--- src/rtl/dmem_arbiter_if.sv ---
// rtl/dmem_arbiter_if.sv - CPU, DMA and RAM bus bundle for the data-memory arbiter
interface dmem_arbiter_if #(
    parameter int AW = 10,
    parameter int DW = 32
);
    logic          cpu_req_r;
    logic          cpu_req_w;
    logic [AW-1:0] cpu_addr;
    logic [DW-1:0] cpu_wdata;
    logic          cpu_stall;
    logic [DW-1:0] cpu_rdata;
    logic          cpu_rvalid;

    logic          dma_req;
    logic          dma_we;
    logic [AW-1:0] dma_addr;
    logic [DW-1:0] dma_wdata;
    logic          dma_gnt;
    logic [DW-1:0] dma_rdata;
    logic          dma_rvalid;

    logic          mem_r;
    logic          mem_w;
    logic [AW-1:0] mem_addr;
    logic [DW-1:0] mem_wdata;
    logic [DW-1:0] mem_rdata;

    modport slave (
        input  cpu_req_r, cpu_req_w, cpu_addr, cpu_wdata,
        output cpu_stall, cpu_rdata, cpu_rvalid,
        input  dma_req, dma_we, dma_addr, dma_wdata,
        output dma_gnt, dma_rdata, dma_rvalid,
        output mem_r, mem_w, mem_addr, mem_wdata,
        input  mem_rdata
    );

    modport master (
        output cpu_req_r, cpu_req_w, cpu_addr, cpu_wdata,
        input  cpu_stall, cpu_rdata, cpu_rvalid,
        output dma_req, dma_we, dma_addr, dma_wdata,
        input  dma_gnt, dma_rdata, dma_rvalid,
        input  mem_r, mem_w, mem_addr, mem_wdata,
        output mem_rdata
    );
endinterface

--- src/rtl/dmem_arbiter.sv ---
// rtl/dmem_arbiter.sv - CPU-priority data RAM arbiter with bounded DMA wait
module dmem_arbiter #(
    parameter int AW       = 10,
    parameter int DW       = 32,
    parameter int MAX_WAIT = 4
) (
    input  logic        clk,
    input  logic        rst,
    dmem_arbiter_if.slave bus,
    output logic [15:0] conflict_cnt
);
    localparam int AGE_W = (MAX_WAIT < 1) ? 1 : $clog2(MAX_WAIT + 1);
    localparam logic [AGE_W-1:0] AGE_MAX = AGE_W'(MAX_WAIT);

    typedef enum logic {
        PORT_CPU = 1'b0,
        PORT_DMA = 1'b1
    } port_t;

    logic [AGE_W-1:0] age_cnt;
    logic             resp_valid;
    port_t            resp_port;
    logic             cpu_req;
    logic             both_req;
    logic             dma_wins;
    logic             grant_cpu;
    logic             grant_dma;
    logic [AW-1:0]    sel_addr;
    logic [DW-1:0]    sel_wdata;
    logic             sel_r;
    logic             sel_w;

    assign cpu_req  = bus.cpu_req_r | bus.cpu_req_w;
    assign both_req = cpu_req & bus.dma_req;
    // age_cnt saturates at MAX_WAIT, so equality is the ">=" test
    assign dma_wins = (MAX_WAIT == 0) || (age_cnt == AGE_MAX);

    // Grants are forced low during reset so nothing reaches the RAM
    always_comb begin
        grant_cpu = 1'b0;
        grant_dma = 1'b0;
        if (!rst) begin
            if (both_req) begin
                grant_dma = dma_wins;
                grant_cpu = ~dma_wins;
            end else begin
                grant_cpu = cpu_req;
                grant_dma = bus.dma_req;
            end
        end
    end

    always_comb begin
        sel_addr  = bus.cpu_addr;
        sel_wdata = bus.cpu_wdata;
        sel_r     = 1'b0;
        sel_w     = 1'b0;
        if (grant_dma) begin
            sel_addr  = bus.dma_addr;
            sel_wdata = bus.dma_wdata;
            sel_w     = bus.dma_we;
            sel_r     = ~bus.dma_we;
        end else if (grant_cpu) begin
            // a simultaneous load+store is treated as a store
            sel_w = bus.cpu_req_w;
            sel_r = bus.cpu_req_r & ~bus.cpu_req_w;
        end
    end

    assign bus.mem_addr  = sel_addr;
    assign bus.mem_wdata = sel_wdata;
    assign bus.mem_r     = sel_r;
    assign bus.mem_w     = sel_w;
    assign bus.cpu_stall = cpu_req & ~grant_cpu & ~rst;
    assign bus.dma_gnt   = grant_dma;

    always_ff @(posedge clk or posedge rst) begin
        if (rst) begin
            age_cnt      <= '0;
            resp_valid   <= 1'b0;
            resp_port    <= PORT_CPU;
            conflict_cnt <= 16'h0000;
        end else begin
            if (bus.dma_req && !grant_dma) begin
                if (age_cnt != AGE_MAX) age_cnt <= age_cnt + AGE_W'(1);
            end else begin
                age_cnt <= '0;
            end
            resp_valid <= sel_r;
            resp_port  <= grant_dma ? PORT_DMA : PORT_CPU;
            if (both_req && conflict_cnt != 16'hFFFF) conflict_cnt <= conflict_cnt + 16'h0001;
        end
    end

    assign bus.cpu_rvalid = resp_valid && (resp_port == PORT_CPU);
    assign bus.dma_rvalid = resp_valid && (resp_port == PORT_DMA);
    assign bus.cpu_rdata  = bus.mem_rdata;
    assign bus.dma_rdata  = bus.mem_rdata;
endmodule

--- src/flat_wrapper.sv ---
// flat-port wrapper written by rule: the top's interface ports become plain ports
module dmem_arbiter_flat 
#(
    parameter int AW       = 10,
    parameter int DW       = 32,
    parameter int MAX_WAIT = 4
)
  (clk, rst, conflict_cnt, bus_cpu_req_r, bus_cpu_req_w, bus_cpu_addr, bus_cpu_wdata, bus_cpu_stall, bus_cpu_rdata, bus_cpu_rvalid, bus_dma_req, bus_dma_we, bus_dma_addr, bus_dma_wdata, bus_dma_gnt, bus_dma_rdata, bus_dma_rvalid, bus_mem_r, bus_mem_w, bus_mem_addr, bus_mem_wdata, bus_mem_rdata);
  dmem_arbiter_if #(.AW(AW), .DW(DW)) bus_i ();
  input  logic clk;
  input  logic rst;
  output logic [15:0] conflict_cnt;
  input wire logic [$bits(bus_i.cpu_req_r)-1:0] bus_cpu_req_r;
  input wire logic [$bits(bus_i.cpu_req_w)-1:0] bus_cpu_req_w;
  input wire logic [$bits(bus_i.cpu_addr)-1:0] bus_cpu_addr;
  input wire logic [$bits(bus_i.cpu_wdata)-1:0] bus_cpu_wdata;
  output wire logic [$bits(bus_i.cpu_stall)-1:0] bus_cpu_stall;
  output wire logic [$bits(bus_i.cpu_rdata)-1:0] bus_cpu_rdata;
  output wire logic [$bits(bus_i.cpu_rvalid)-1:0] bus_cpu_rvalid;
  input wire logic [$bits(bus_i.dma_req)-1:0] bus_dma_req;
  input wire logic [$bits(bus_i.dma_we)-1:0] bus_dma_we;
  input wire logic [$bits(bus_i.dma_addr)-1:0] bus_dma_addr;
  input wire logic [$bits(bus_i.dma_wdata)-1:0] bus_dma_wdata;
  output wire logic [$bits(bus_i.dma_gnt)-1:0] bus_dma_gnt;
  output wire logic [$bits(bus_i.dma_rdata)-1:0] bus_dma_rdata;
  output wire logic [$bits(bus_i.dma_rvalid)-1:0] bus_dma_rvalid;
  output wire logic [$bits(bus_i.mem_r)-1:0] bus_mem_r;
  output wire logic [$bits(bus_i.mem_w)-1:0] bus_mem_w;
  output wire logic [$bits(bus_i.mem_addr)-1:0] bus_mem_addr;
  output wire logic [$bits(bus_i.mem_wdata)-1:0] bus_mem_wdata;
  input wire logic [$bits(bus_i.mem_rdata)-1:0] bus_mem_rdata;
  assign bus_i.cpu_req_r = bus_cpu_req_r;
  assign bus_i.cpu_req_w = bus_cpu_req_w;
  assign bus_i.cpu_addr = bus_cpu_addr;
  assign bus_i.cpu_wdata = bus_cpu_wdata;
  assign bus_cpu_stall = bus_i.cpu_stall;
  assign bus_cpu_rdata = bus_i.cpu_rdata;
  assign bus_cpu_rvalid = bus_i.cpu_rvalid;
  assign bus_i.dma_req = bus_dma_req;
  assign bus_i.dma_we = bus_dma_we;
  assign bus_i.dma_addr = bus_dma_addr;
  assign bus_i.dma_wdata = bus_dma_wdata;
  assign bus_dma_gnt = bus_i.dma_gnt;
  assign bus_dma_rdata = bus_i.dma_rdata;
  assign bus_dma_rvalid = bus_i.dma_rvalid;
  assign bus_mem_r = bus_i.mem_r;
  assign bus_mem_w = bus_i.mem_w;
  assign bus_mem_addr = bus_i.mem_addr;
  assign bus_mem_wdata = bus_i.mem_wdata;
  assign bus_i.mem_rdata = bus_mem_rdata;
  dmem_arbiter #(.AW(AW), .DW(DW), .MAX_WAIT(MAX_WAIT)) u_core (.clk(clk), .rst(rst), .bus(bus_i), .conflict_cnt(conflict_cnt));
endmodule
--- config.mk ---
export PLATFORM = asap7
export DESIGN_NAME = dmem_arbiter_flat
export DESIGN_NICKNAME = d
export VERILOG_FILES = /design/src/rtl/dmem_arbiter_if.sv /design/src/rtl/dmem_arbiter.sv /design/src/flat_wrapper.sv
export SDC_FILE = /design/constraint.sdc
export NUM_CORES = 1
export LEC_CHECK = 0
export BUFFER_PORTS_ARGS = -buffer_cell BUFx2_ASAP7_75t_R
export CAP_MARGIN = 20
export CORE_MARGIN = 1
export CORE_UTILIZATION = 41
export CORNER = WC
export CTS_CLUSTER_SIZE = 20
export DETAILED_ROUTE_END_ITERATION = 12
export PLACE_DENSITY = 0.89
export SYNTH_ARGS = -nofsm -noshare
export SYNTH_HDL_FRONTEND = slang
export SYNTH_SLANG_ARGS = --single-unit
export TNS_END_PERCENT = 10
--- constraint.sdc ---
# times in ps, capacitances in fF
create_clock -name clk -period 1060 [get_ports clk]
set_clock_uncertainty 5 [all_clocks]
set_input_delay 159 -clock clk [delete_from_list [all_inputs] [get_ports clk]]
set_output_delay 159 -clock clk [all_outputs]
set_load 0.5 [all_outputs]
## Word level (Yosys, flattened, before mapping)

Index checks and enable logic that the tools add are counted.

| storage, ports and cells | value |
|---|---|
| bits in registers | 21 |
| bits of input ports | 122 |
| logic and storage cells | 39 |

| operators by class | value |
|---|---|
| $add $sub $neg | 2 |
| eq/ne operators | 4 |
| mux-type cells | 13 |
| bitwise logic cells | 11 |
| reduce and logical (&&, ||, !) cells | 5 |

Operator list:

| kind | count |
|---|---|
| 32-bit two-way mux | 1 |
| 16-bit by 1-bit adder with 16-bit output (second input constant) | 1 |
| 16-bit != test (second input constant) | 1 |
| 10-bit two-way mux | 1 |
| 1-bit two-way mux | 9 |
| 3-bit two-way mux | 2 |
| 1-bit inverter | 6 |
| 1-bit bitwise AND | 4 |
| 1-bit logical AND | 4 |
| 3-bit by 1-bit adder with 3-bit output (second input constant) | 1 |
| 3-bit == test (second input constant) | 1 |
| 3-bit != test (second input constant) | 1 |
| 2-bit != test (second input constant) | 1 |
| 1-bit logical NOT | 1 |
| 1-bit OR | 1 |

## Logic depth before layout (Yosys ltp)

Gate-level depths: netlist of run 1.

| logic depth | value |
|---|---|
| depth after elaboration | 7 |
| mapped depth | 7 |
| depth with buffers taken out | 5 |

## Worst setup path before layout of run 1

Ideal clock, no wire load.

| path | value |
|---|---|
| path type | input to output |
| start point | input rst |
| end point | output bus_mem_w |
| data arrival time | 448.7 ps |
| path slack | 447.3 ps |
| stages on the path | 5 |
| path through | INVx1 -> AND2x4 -> BUFx2 -> AO32x1 -> BUFx2 |

| on the way | value |
|---|---|
| longest elaborated chain between the ends | 3 |

RTL lines:

| what | RTL line | source |
|---|---|---|
| start, declared | flat_wrapper.sv:11 | `input logic rst;` |
| 1-bit two-way mux | dmem_arbiter.sv:42 | `if (!rst) begin` |
| 1-bit two-way mux | dmem_arbiter.sv:63 | `end else if (grant_cpu) begin` |
| 1-bit two-way mux (*) | dmem_arbiter.sv:58 | `if (grant_dma) begin` |
| end, declared | flat_wrapper.sv:28 | `output wire logic [$bits(bus_i.mem_w)-1:0] bus_mem_w;` |

Mark *: on every way between the ends. The rest lies on a longest branch, timed or not.

## Worst setup path in the final report of run 1

| path | value |
|---|---|
| start point | register u_core.age_cnt[1] |
| end point | output bus_mem_r |

| on the way | value |
|---|---|
| longest elaborated chain between the ends | 6 |

RTL lines:

| what | RTL line | source |
|---|---|---|
| start, declared | dmem_arbiter.sv:20 | `logic [AGE_W-1:0] age_cnt;` |
| start signal, assigned | dmem_arbiter.sv:85 | `if (age_cnt != AGE_MAX) age_cnt <= age_cnt + AGE_W'(1);` |
| 3-bit == test (*) | dmem_arbiter.sv:36 | `assign dma_wins = (MAX_WAIT == 0) \|\| (age_cnt == AGE_MAX);` |
| 1-bit inverter | dmem_arbiter.sv:45 | `grant_cpu = ~dma_wins;` |
| 1-bit two-way mux | dmem_arbiter.sv:43 | `if (both_req) begin` |
| 1-bit two-way mux | dmem_arbiter.sv:42 |  |
| 1-bit two-way mux | dmem_arbiter.sv:63 |  |
| 1-bit two-way mux (*) | dmem_arbiter.sv:58 |  |
| end, declared | flat_wrapper.sv:27 | `output wire logic [$bits(bus_i.mem_r)-1:0] bus_mem_r;` |

Marked as above.

==> results of run 1 <==
[routing by layer]
metal / track usage [%] / routed length [µm] / share of wire [%] / vias up
M1: - / - / - / 1051
M2: 17.53 / 261 / 31 / 1345
M3: 14.97 / 333 / 39 / 265
M4: 4.064 / 139 / 16 / 152
M5: 4.945 / 103 / 12 / 24
M6: 1.044 / 9 / 1.1 / 0
M7: 0 / 0 / 0 / -
[cell usage in the layout (no fill, tap or decap), types with 2 or more instances in the layout]
cell type,n
BUFx2,158
AO21x1,46
AND3x1,44
INVx1,24
DFFASRHQNx1,21
TIEHIx1,21
XNOR2x2,11
OR4x1,6
OR3x1,6
AND4x1,5
NOR2x1,4
OAI21x1,3
AOI21x1,3
AOI211x1,3
NAND2x1,2
AND5x1,2
OR5x1,2
AO32x1,2
[sequential cells by signal, indices dropped and copies added (netlist names)]
register,flops
u_core.age_cnt,3
u_core.conflict_cnt,16
u_core.resp_port,1
u_core.resp_valid,1
[Yosys cell counts (4+ instances only)]
cell,n,area (µm²)
NOR2x1,4,0.3499
OR4x1,6,0.6124
AND3x1,44,3.849
BUFx3,6,0.5249
AO21x1,46,4.024
XNOR2x2,11,1.764
DFFASRHQNx1,21,7.961
BUFx2,74,5.395
OR3x1,6,0.5249
AND4x1,5,0.5103
INVx1,24,1.050
[cell type report]
class / instances / area, µm² / share of cell area, %
multi-input cells: 149 / 15.10 / 39.24
repair buffers: 154 / 11.23 / 29.17
flip-flops and latches: 21 / 7.961 / 20.68
well taps: 62 / 1.808 / 4.697
inverters: 26 / 1.181 / 3.068
tie cells: 21 / 0.9185 / 2.386
clock buffers: 4 / 0.2916 / 0.7576
[kinds of logic (layout without fill, tap and decap cells)]
| logic type | Yosys count | in the layout |
|---|---|---|
| other | 1 | 21 |
| and+or+nand+nor | 77 | 77 |
| DFF | 21 | 21 |
| buffers and inverters | 107 | 184 |
| AOI/OAI and AO/OA | 59 | 59 |
| xor gates and xnor gates | 13 | 13 |
[path summary, 6_finish.rpt]
path / start / to / slack [ps] / cells past startpoint
setup reg to reg: u_core.age_cnt[1] / u_core.age_cnt[2] / 503 / 3
hold / removal: u_core.conflict_cnt[15] / u_core.conflict_cnt[15] / 85 / 1
max in group asynchronous: rst / u_core.conflict_cnt[12] / 856 / 3
min in group asynchronous: rst / u_core.conflict_cnt[4] / 148 / 3
hold reg to reg: u_core.conflict_cnt[15] / u_core.conflict_cnt[15] / 85 / 1
setup / recovery: u_core.age_cnt[1] / bus_mem_r / 246 / 5
[worst register-to-register path, stage by stage, from the launching register on]
cell	delay [ps]
DFFASRHQNx1	133
AO32x2	144
NAND2x2	171
AND4x1	82
[power by group]
part | total, mW | switching (mW) | internal (mW)
Clock | 0.00827 | 0.00527 | 0.00300
Combinational | 0.0305 | 0.0118 | 0.0183
Sequential | 0.0272 | 0.00527 | 0.0219
Total | 0.0660 | 0.0223 | 0.0432
[through the flow]
step	std cells	power [mW]	worst slack (ps)	util (%)	instance area [µm²]
global route	437	0.06864	218.5	53.90	38.49
CTS	437	0.06622	249.1	53.90	38.49
global placement	433	0.05763	269.4	53.49	38.20
finish	437	0.06596	246.5	53.90	38.49
detailed placement	433	0.05825	259.0	53.49	38.20
floorplan	298	0.04777	447.3	-	31.19
==> results by group, run 1 <==
Outcome
  – Outcome: completed

Global routing
  – Remaining global-route overflow: 0
  – Pin count of the biggest net entering global routing: 46
  – Vias in the first global route: 2,642
  – Total GRT Usage: 8.491%
  – First-pass GRT wire length: 1244 µm

Drt
  – Antenna Violating Nets Remaining: 0
  – Drt wl/cell: 1.936 µm
  – Total wire length: 846 µm
  – Routed vias: 2,837
  – DRT Pass-1 Iters: 2
  – Initial DRC Count: 93
  – Routed vias/inst: 6.492
  – Post-route DRC: 0

Timing
  – Hold Vio Cnt, Final: 0
  – Relative slew slack: 20.92%
  – Post-Route Setup TNS: 0 ps
  – Final Critical Period: 813.5 ps
  – Hold WS: 84.72 ps
  – Tcrit/Tclk final: 76.75%
  – Worst-Margin Slew: 253.0 ps
  – Highest clock rate: 1.229 GHz
  – RSZ-0062 raised after global routing: false
  – Final Max Slew Viols: 0
  – Final Setup Violations: 0

Yosys
  – Post-synthesis sequential area ratio: 26.26%
  – Primary FF master, synth: DFFASRHQNx1
  – Syn Std Cell Area: 30.31 µm²
  – Syn Inst Count: 278
  – Simple-Gate Fraction of Synth Area: 24.00%
  – Distinct cells, synth: 31
  – Xor/xnor share of the synthesized area: 6.926%
  – #FFs+latches synth: 21
  – Fraction of registers with async set/reset: 100.0%
  – Largest family of logic cells by synthesized area: simple AND/OR/NAND/NOR gates
  – Post-synthesis adder-cell area fraction: 0%
  – Compound-Gate Fraction of Synth Area: 18.86%
  – Mean area per synthesized cell: 0.1090 µm²
  – Ys Warns: 1

Cells and area
  – FILL cells: 380
  – Layout area overhead: 26.98%
  – Nets@finish: 498
  – # diodes: 0
  – Layout cell share with drive strength beyond 1: 47.47%

CTS
  – CTS Sinks: 21
  – Clk Tree Root Cell: BUFx2
  – Worst-Skew Late Latency: 69 ps
  – Clk pin slew, worst setup/hold paths: 54 ps
  – CTS tree: done
  – CTS hold repair buffers: 0
  – Post-CTS sizing: 0
  – H-tree levels: 1
  – Clock buffer depth: 2
  – Num CTS Buffers: 3
  – Post-CTS Setup Inserts: 0

Worst setup path
  – Max FO, Critical Path: 45
  – Crit path arrival time: 650 ps
  – CP Capture Type: primary output
  – CP cell instances: AO32x2 -> NAND2x2 -> INVx3 -> AO32x1 -> BUFx2
  – Crit-path max cell delay: 167 ps
  – Buf+Inv Stages, Crit Path: 2
  – CP max-delay cell: NAND2x2
  – Critical path class: flop to primary output
  – Setup crit start kind: flop
  – CP required: 896 ps
  – Delay-heaviest family, CP: compound AO/OA/AOI/OAI gates

Placed design
  – GPL Wtd Cong: 0.5423
  – Buffers on Ports: 153
  – Final HPWL DP: 692.5 µm

Power and ir drop
  – Peak VDD IR: 0.7698 mV
  – LEAKAGE: 410.3 nW
  – PD cells: 1714 nW/µm²

Worst hold path
  – Min-delay worst type: flop to flop

Floorplanning
  – Chip width: 10.60 µm
  – Die area: 112.3 µm²
  – Die Y: 10.60 µm
  – IO Pins: 250
  – Row count: 31
  – CORE AREA: 71.41 µm²
  – Initial Util: 42.45%

Job
  – Max-cap viol count: 0
Power figures use the tool's default switching activity.
==> run 2, diff against run 1 <==
--- a/config.mk
+++ b/config.mk
@@ -5,14 +5,15 @@
 export SDC_FILE = /design/constraint.sdc
 export NUM_CORES = 1
 export LEC_CHECK = 0
+export ABC_AREA = 1
 export BUFFER_PORTS_ARGS = -buffer_cell BUFx2_ASAP7_75t_R
 export CAP_MARGIN = 20
 export CORE_MARGIN = 1
-export CORE_UTILIZATION = 41
+export CORE_UTILIZATION = 40
 export CORNER = WC
 export CTS_CLUSTER_SIZE = 20
 export DETAILED_ROUTE_END_ITERATION = 12
-export PLACE_DENSITY = 0.89
+export PLACE_DENSITY = 0.83
 export SYNTH_ARGS = -nofsm -noshare
 export SYNTH_HDL_FRONTEND = slang
 export SYNTH_SLANG_ARGS = --single-unit
==> constraint.sdc (replaced) <==
# times in ps, capacitances in fF
create_clock -name clk -period 750 [get_ports clk]
set_clock_uncertainty 5 [all_clocks]
set_input_delay 112.5 -clock clk [delete_from_list [all_inputs] [get_ports clk]]
set_output_delay 112.5 -clock clk [all_outputs]
set_load 0.5 [all_outputs]
==> run 2 against run 1 <==
Sequential power is 61% higher; hold slack got worse by 34 ps; total power grew 91%; combinational power rose by 130%; count of clock-buffer cells in the layout decreased by 1; first-iteration DRC count fell by 83%; critical path depth is 2 higher; non-clock buffer count increased by 1; clock power grew 49%; core utilization fell by 3.3 points; worst setup slack worse by 110 ps; critical path type unchanged.
==> results by group, run 2 <==
Yosys
  – Fraction of registers with async set/reset: 100.0% (unchanged)
  – Top-count cell post-synth: BUFx2 (unchanged)
  – Simple-Gate Fraction of Synth Area: 19.95% (was 24.00%)
  – Largest family of logic cells by synthesized area: compound AO/OA/AOI/OAI gates (was simple AND/OR/NAND/NOR gates)
  – Mean area per synthesized cell: 0.1121 µm² (was 0.1090 µm²)
  – Syn Inst Count: 307 (was 278)
  – Compound-Gate Fraction of Synth Area: 29.44% (was 18.86%)
  – Distinct cells, synth: 29 (was 31)
  – Post-synthesis adder-cell area fraction: 0% (unchanged)
  – Primary FF master, synth: DFFASRHQNx1 (unchanged)
  – Top cells by count, synth: BUFx2 (71), AO21x1 (45), OA21x2 (43) (was BUFx2 (74), AO21x1 (46), AND3x1 (44))
  – Yosys top cell by area: DFFASRHQNx1 (unchanged)
  – Syn Std Cell Area: 34.42 µm² (was 30.31 µm²)
  – Xor/xnor share of the synthesized area: 5.210% (was 6.926%)
  – Top-area cell type share of the netlist area: 23.13% (was 26.26%)
  – Ys Warns: 1 (unchanged)
  – Synth top area cells: DFFASRHQNx1 (23%), BUFx2 (15%), OA21x2 (13%), AO21x1 (11%), NOR2x1 (4.6%) (was DFFASRHQNx1 (26%), BUFx2 (18%), AO21x1 (13%), AND3x1 (13%), XNOR2x2 (5.8%))
  – #FFs+latches synth: 21 (unchanged)
  – Post-synthesis sequential area ratio: 23.13% (was 26.26%)

CTS
  – Post-CTS Setup Inserts: 0 (unchanged)
  – CTS tree: done (unchanged)
  – H-tree levels: 1 (unchanged)
  – Clk pin slew, worst setup/hold paths: 61 ps (was 54 ps)
  – Num CTS Buffers: 3 (unchanged)
  – CTS hold repair buffers: 0 (unchanged)
  – Clk Tree Root Cell: BUFx2 (unchanged)
  – Worst-Skew Late Latency: 74 ps (was 69 ps)
  – CTS Sinks: 21 (unchanged)
  – Post-CTS sizing: 0 (unchanged)
  – Clock buffer depth: 2 (unchanged)

Worst setup path
  – CP Capture Type: primary output (unchanged)
  – Setup crit start kind: flop (unchanged)
  – Max FO, Critical Path: 42 (was 45)
  – Setup slack, reg-to-reg: 241 ps (was 503 ps)
  – Crit path arrival time: 497 ps (was 650 ps)
  – Critical path class: flop to primary output (unchanged)
  – CP required: 633 ps (was 896 ps)

Power and ir drop
  – Switching part of the total power: 41.64% (was 33.85%)
  – Switch Pwr: 0.05245 mW (was 0.02232 mW)
  – Clock Power Share: 9.7% (was 12.5%)
  – LEAKAGE: 439.8 nW (was 410.3 nW)
  – Peak VDD IR: 0.8389 mV (was 0.7698 mV)
  – PD cells: 2935 nW/µm² (was 1714 nW/µm²)
  – Total power: 0.1259 mW (was 0.06596 mW)
  – Internal: 0.07306 mW (was 0.04323 mW)
  – Part of the power in registers: 34.7% (was 41.3%)
  – Part of the power in combinational logic: 55.5% (was 46.2%)

Placed design
  – Buffers on Ports: 153 (unchanged)
  – Final HPWL DP: 722.5 µm (was 692.5 µm)
  – GPL Wtd Cong: 0.5263 (was 0.5423)

Job
  – Max-cap viol count: 0 (unchanged)

Timing
  – Worst-Margin Slew: 227.5 ps (was 253.0 ps)
  – Post-Route Setup TNS: 0 ps (unchanged)
  – Hold Vio Cnt, Final: 0 (unchanged)
  – Tcrit/Tclk final: 81.99%
  – RSZ-0062 raised after global routing: false (unchanged)
  – Highest clock rate: 1.626 GHz
  – Relative slew slack: 28.89% (was 20.92%)
  – Final Setup Violations: 0 (unchanged)
  – Final Max Slew Viols: 0 (unchanged)
  – Final Critical Period: 615.0 ps
  – Hold WS: 50.70 ps (was 84.72 ps)

Floorplanning
  – IO Pins: 250 (unchanged)
  – Chip width: 11.28 µm (was 10.60 µm)
  – Initial Util: 40.61% (was 42.45%)
  – CORE AREA: 84.77 µm² (was 71.41 µm²)
  – Die Y: 11.28 µm (was 10.60 µm)
  – Die area: 127.1 µm² (was 112.3 µm²)
  – Row count: 34 (was 31)

Cells and area
  – FILL cells: 443 (was 380)
  – Layout area overhead: 24.65% (was 26.98%)
  – Nets@finish: 532 (was 498)
  – Biggest regs: u_core.conflict_cnt (16), u_core.age_cnt (3) (unchanged)
  – Number of flip-flops in the largest register: 16 (unchanged)
  – Final design utilization: 50.62% (was 53.90%)
  – Most frequent cells in the layout: BUFx2 (158), AO21x1 (45), OA21x2 (43) (was BUFx2 (158), AO21x1 (46), AND3x1 (44))
  – Most common cell after layout, fill and taps aside: BUFx2 (unchanged)
  – Area of the multi-input gates: 18.79 µm² (was 15.10 µm²)
  – Layout cell share with drive strength beyond 1: 58.68% (was 47.47%)
  – # diodes: 0 (unchanged)
  – Biggest register: u_core.conflict_cnt (unchanged)
  – Sequential Area: 7.961 µm² (unchanged)

Drt
  – Total wire length: 862 µm (was 846 µm)
  – Routed vias: 2,887 (was 2,837)
  – DRT Pass-1 Iters: 2 (unchanged)
  – Antenna Violating Nets Remaining: 0 (unchanged)
  – Drt wl/cell: 1.807 µm (was 1.936 µm)
  – Initial DRC Count: 16 (was 93)
  – Post-route DRC: 0 (unchanged)
  – Routed vias/inst: 6.052 (was 6.492)

Global routing
  – Vias in the first global route: 2,859 (was 2,642)
  – Pin count of the biggest net entering global routing: 45 (was 46)
  – First-pass GRT wire length: 1289 µm (was 1244 µm)
  – Remaining global-route overflow: 0 (unchanged)
  – Total GRT Usage: 7.800% (was 8.491%)

Worst hold path
  – Min-delay worst type: primary input to flop (was flop to flop)

Outcome
  – Outcome: completed (unchanged)
run 2: cell count changes after synthesis, sizes merged, moves of 4 or more:
| cell | delta |
|---|---|
| AND2 | +6 |
| AND3 | -37 |
| AND4 | -5 |
| BUF | -4 |
| INV | +6 |
| NAND2 | +15 |
| NAND3 | +5 |
| NOR2 | +16 |
| OA21 | +43 |
| OAI21 | +4 |
| OR3 | -6 |
| OR4 | -6 |
| XNOR2 | -12 |
| XOR2 | +10 |
run 2: through the flow:
step / std cells / setup WS [ps] / instance area (µm²)
2_1_floorplan: 327 / 297.5 / 35.30
6_report: 477 / 135.0 / 42.91
5_1_grt: 477 / 119.8 / 42.91
3_5_place_dp: 473 / 189.1 / 42.60
4_1_cts: 477 / 138.2 / 42.91
3_3_place_gp: 473 / 194.2 / 42.60
run 2: critical path: stages, from the launching register on:
cell         delay [ps]
DFFASRHQNx1         119
NAND2x1              36
OR2x2                45
NAND2x2              25
INVx3                64
OA21x2               61
AO21x1               30
BUFx2                31
run 2: path summary, 6_finish.rpt:
| check | to | startpoint | cells after the start |
|---|---|---|---|
| hold reg to reg | u_core.conflict_cnt[2] | u_core.conflict_cnt[2] | 1 |
| setup / recovery | bus_mem_wdata[31] | u_core.age_cnt[0] | 7 |
| min in group asynchronous | u_core.conflict_cnt[3] | rst | 3 |
| max in group asynchronous | u_core.conflict_cnt[14] | rst | 3 |
| setup reg to reg | u_core.conflict_cnt[11] | u_core.conflict_cnt[5] | 7 |
| hold / removal | u_core.age_cnt[0] | rst | 2 |
run 2: cell type report:
type	count	share of cell area [%]
inverter	32	3.840
tie	21	2.141
tap	68	4.621
multi-input combinational	176	43.80
clock buffer	3	0.5097
sequential	21	18.55
timing repair buffer	155	26.33
clock inverter	1	0.2039
run 2: per-layer routing:
metal,wire (µm),vias up,track usage (%)
M3,386,222,15.79
M7,0,-,0
M4,139,120,3.229
M6,7,0,0.8772
M5,74,39,3.921
M1,-,1111,-
M2,255,1395,14.75
run 2: cell families (layout without fill, tap and decap cells):
kind of cell / Yosys count / after routing
AND/OR/NAND/NOR: 63 / 63
buffers and inverters: 109 / 191
flip-flops: 21 / 21
AO/OA/AOI/OAI: 102 / 102
XOR/XNOR: 11 / 11
other: 1 / 21
run 2: power by group through the flow:
stage | combinational [mW] | clock (mW) | sequential, mW
floorplan | 0.0530 | 0 | 0.0433
global placement | 0.0691 | 0 | 0.0442
detailed placement | 0.0703 | 0 | 0.0445
CTS | 0.0705 | 0.0126 | 0.0439
global route | 0.0736 | 0.0133 | 0.0443
finish | 0.0700 | 0.0123 | 0.0437
==> run 3, diff against run 2 <==
==> constraint.sdc (replaced) <==
# times in ps, capacitances in fF
create_clock -name clk -period 615 [get_ports clk]
set_clock_uncertainty 5 [all_clocks]
set_input_delay 92.25 -clock clk [delete_from_list [all_inputs] [get_ports clk]]
set_output_delay 92.25 -clock clk [all_outputs]
set_load 0.5 [all_outputs]
==> run 3 against run 2 <==
Global-route usage is essentially flat; largest cell class unchanged; combinational power grew 22%; cell area grew 0.51%; count of clock-buffer cells in the layout is the same; sequential power grew 22%; total power grew 22%; worst setup slack lost 110 ps; die area is the same; register-to-register slack lost 110 ps; wire length shrank 0.70%; core utilization grew 0.26 points; sequential cell count is the same.
==> results by group, run 3 (synthesis results as in run 2) <==
Power and ir drop
  – Internal: 0.08932 mW (was 0.07306 mW)
  – PD cells: 3564 nW/µm² (was 2935 nW/µm²)
  – LEAKAGE: 443.9 nW (was 439.8 nW)
  – Total power: 0.1537 mW (was 0.1259 mW)
  – Part of the power in registers: 34.7% (about the same)
  – Switch Pwr: 0.06396 mW (was 0.05245 mW)
  – Clock Power Share: 9.9% (was 9.7%)
  – Part of the power in combinational logic: 55.4% (was 55.5%)
  – Peak VDD IR: 1.240 mV (was 0.8389 mV)
  – Switching part of the total power: 41.61% (was 41.64%)

Worst setup path
  – CP Capture Type: primary output (unchanged)
  – R2r startpoint: u_core.conflict_cnt[5] (unchanged)
  – Worst flop-to-flop path endpoint: u_core.conflict_cnt[9] (was u_core.conflict_cnt[11])
  – FF-to-FF path depth: 7 (unchanged)
  – Critical path class: flop to primary output (unchanged)
  – CP required: 518 ps (was 633 ps)
  – Setup slack, reg-to-reg: 133 ps (was 241 ps)
  – Setup crit start kind: flop (unchanged)
  – Max FO, Critical Path: 42 (unchanged)
  – Crit path arrival time: 492 ps (was 497 ps)

Floorplanning
  – Die Y: 11.28 µm (unchanged)
  – Chip width: 11.28 µm (unchanged)
  – IO Pins: 250 (unchanged)
  – Initial Util: 40.61% (unchanged)
  – CORE AREA: 84.77 µm² (unchanged)
  – Row count: 34 (unchanged)
  – Die area: 127.1 µm² (unchanged)

Cells and area
  – Layout area overhead: 25.29% (was 24.65%)
  – Area of the multi-input gates: 18.79 µm² (unchanged)
  – # diodes: 0 (unchanged)
  – Nets@finish: 534 (was 532)
  – Biggest regs: u_core.conflict_cnt (16), u_core.age_cnt (3) (unchanged)
  – Most common cell after layout, fill and taps aside: BUFx2 (unchanged)
  – Sequential Area: 7.961 µm² (unchanged)
  – Number of flip-flops in the largest register: 16 (unchanged)
  – Biggest register: u_core.conflict_cnt (unchanged)
  – Most frequent cells in the layout: BUFx2 (159), AO21x1 (45), OA21x2 (43) (was BUFx2 (158), AO21x1 (45), OA21x2 (43))
  – FILL cells: 448 (was 443)
  – Layout cell share with drive strength beyond 1: 58.88% (was 58.68%)

Global routing
  – Total GRT Usage: 7.803% (was 7.800%)
  – Pin count of the biggest net entering global routing: 45 (unchanged)
  – Vias in the first global route: 2,874 (was 2,859)
  – First-pass GRT wire length: 1273 µm (was 1289 µm)
  – Remaining global-route overflow: 0 (unchanged)

Timing
  – RSZ-0062 raised after global routing: false (unchanged)
  – Relative slew slack: 54.16% (was 28.89%)
  – Tcrit/Tclk final: 95.79%
  – Final Max Slew Viols: 0 (unchanged)
  – Final Critical Period: 589.1 ps
  – Worst-Margin Slew: 146.7 ps (was 227.5 ps)
  – Final Setup Violations: 0 (unchanged)
  – Post-Route Setup TNS: 0 ps (unchanged)
  – Hold Vio Cnt, Final: 0 (unchanged)
  – Highest clock rate: 1.697 GHz

Worst hold path
  – Worst hold endpoint: u_core.age_cnt[0] (unchanged)
  – Min-delay worst type: primary input to flop (unchanged)
  – Hold Path Origin: rst (unchanged)
  – Hold Crit Depth: 2 (unchanged)

Drt
  – Total wire length: 856 µm (was 862 µm)
  – Routed vias/inst: 6.033 (was 6.052)
  – Post-route DRC: 0 (unchanged)
  – Drt wl/cell: 1.787 µm (was 1.807 µm)
  – DRT Pass-1 Iters: 3 (was 2)
  – Routed vias: 2,890 (was 2,887)
  – Initial DRC Count: 54 (was 16)
  – Antenna Violating Nets Remaining: 0 (unchanged)

CTS
  – CTS Sinks: 21 (unchanged)
  – Num CTS Buffers: 3 (unchanged)
  – H-tree levels: 1 (unchanged)
  – Post-CTS Setup Inserts: 0 (unchanged)
  – Clk pin slew, worst setup/hold paths: 61 ps (about the same)
  – Clock buffer depth: 2 (unchanged)
  – CTS hold repair buffers: 0 (unchanged)
  – Clk Tree Root Cell: BUFx2 (unchanged)
  – CTS tree: done (unchanged)
  – Post-CTS sizing: 0 (unchanged)
  – Worst-Skew Late Latency: 74 ps (about the same)

Job
  – Max-cap viol count: 0 (unchanged)

Placed design
  – Final HPWL DP: 723.7 µm (was 722.5 µm)
  – Buffers on Ports: 153 (unchanged)
  – GPL Wtd Cong: 0.5240 (was 0.5263)

Outcome
  – Outcome: completed (unchanged)
==> run 3: cell types whose count changed in the layout (fill, tap and decap cells not counted), sizes merged <==
cell,delta
BUF,+2
==> run 3: final cells by class <==
type | instances | share of cell area [%]
clock buffers | 3 | 0.5071
clock inverters | 1 | 0.2028
inverters | 32 | 3.820
multi-input cells | 176 | 43.58
flip-flops and latches | 21 | 18.46
well taps | 68 | 4.598
tie cells | 21 | 2.130
repair buffers | 157 | 26.71
==> run 3: how the worst max path moves through the flow <==
stage / from / endpoint / slack [ps] / cells past startpoint
floorplan: u_core.age_cnt[0] / bus_mem_addr[0] / 200 / 7
global placement: u_core.age_cnt[0] / bus_mem_wdata[6] / 129 / 7
detailed placement: u_core.age_cnt[0] / bus_mem_wdata[9] / 122 / 7
CTS: u_core.age_cnt[0] / bus_mem_wdata[9] / 27 / 7
global route: u_core.age_cnt[0] / bus_mem_wdata[9] / 11 / 7
finish: u_core.age_cnt[0] / bus_mem_wdata[9] / 26 / 7
==> run 3: per-layer routing <==
metal | vias to the layer above | GRT usage (%) | wire length (µm)
M4 | 116 | 2.971 | 130
M2 | 1415 | 14.96 | 270
M6 | 0 | 0.8772 | 7
M3 | 205 | 16.14 | 382
M5 | 39 | 3.485 | 65
M7 | - | 0 | 0
M1 | 1115 | - | -
==> run 3: critical path: stages, from the launching register on <==
cell	delay, ps
DFFASRHQNx1	118
NAND2x1	33
OR2x2	43
NAND2x2	25
INVx3	66
OA21x2	61
AO21x1	30
BUFx2	31
==> run 3: per-stage QoR <==
stage | hold WS (ps) | worst slack [ps] | instances | utilization (%) | instance area (µm²)
global placement | 88.71 | 129.3 | 475 | 50.52 | 42.82
detailed placement | 91.87 | 122.0 | 475 | 50.52 | 42.82
finish | 29.14 | 25.87 | 479 | 50.88 | 43.13
global route | 26.33 | 11.04 | 479 | 50.88 | 43.13
CTS | 28.01 | 26.54 | 479 | 50.88 | 43.13
floorplan | 84.48 | 200.3 | 327 | - | 35.30
==> run 3: power by group through the flow <==
stage,clock network [mW],registers (mW),logic (mW)
floorplan,0,0.0528,0.0646
global placement,0,0.0540,0.0845
detailed placement,0,0.0540,0.0857
CTS,0.0154,0.0533,0.0860
global route,0.0163,0.0543,0.0897
finish,0.0152,0.0533,0.0852
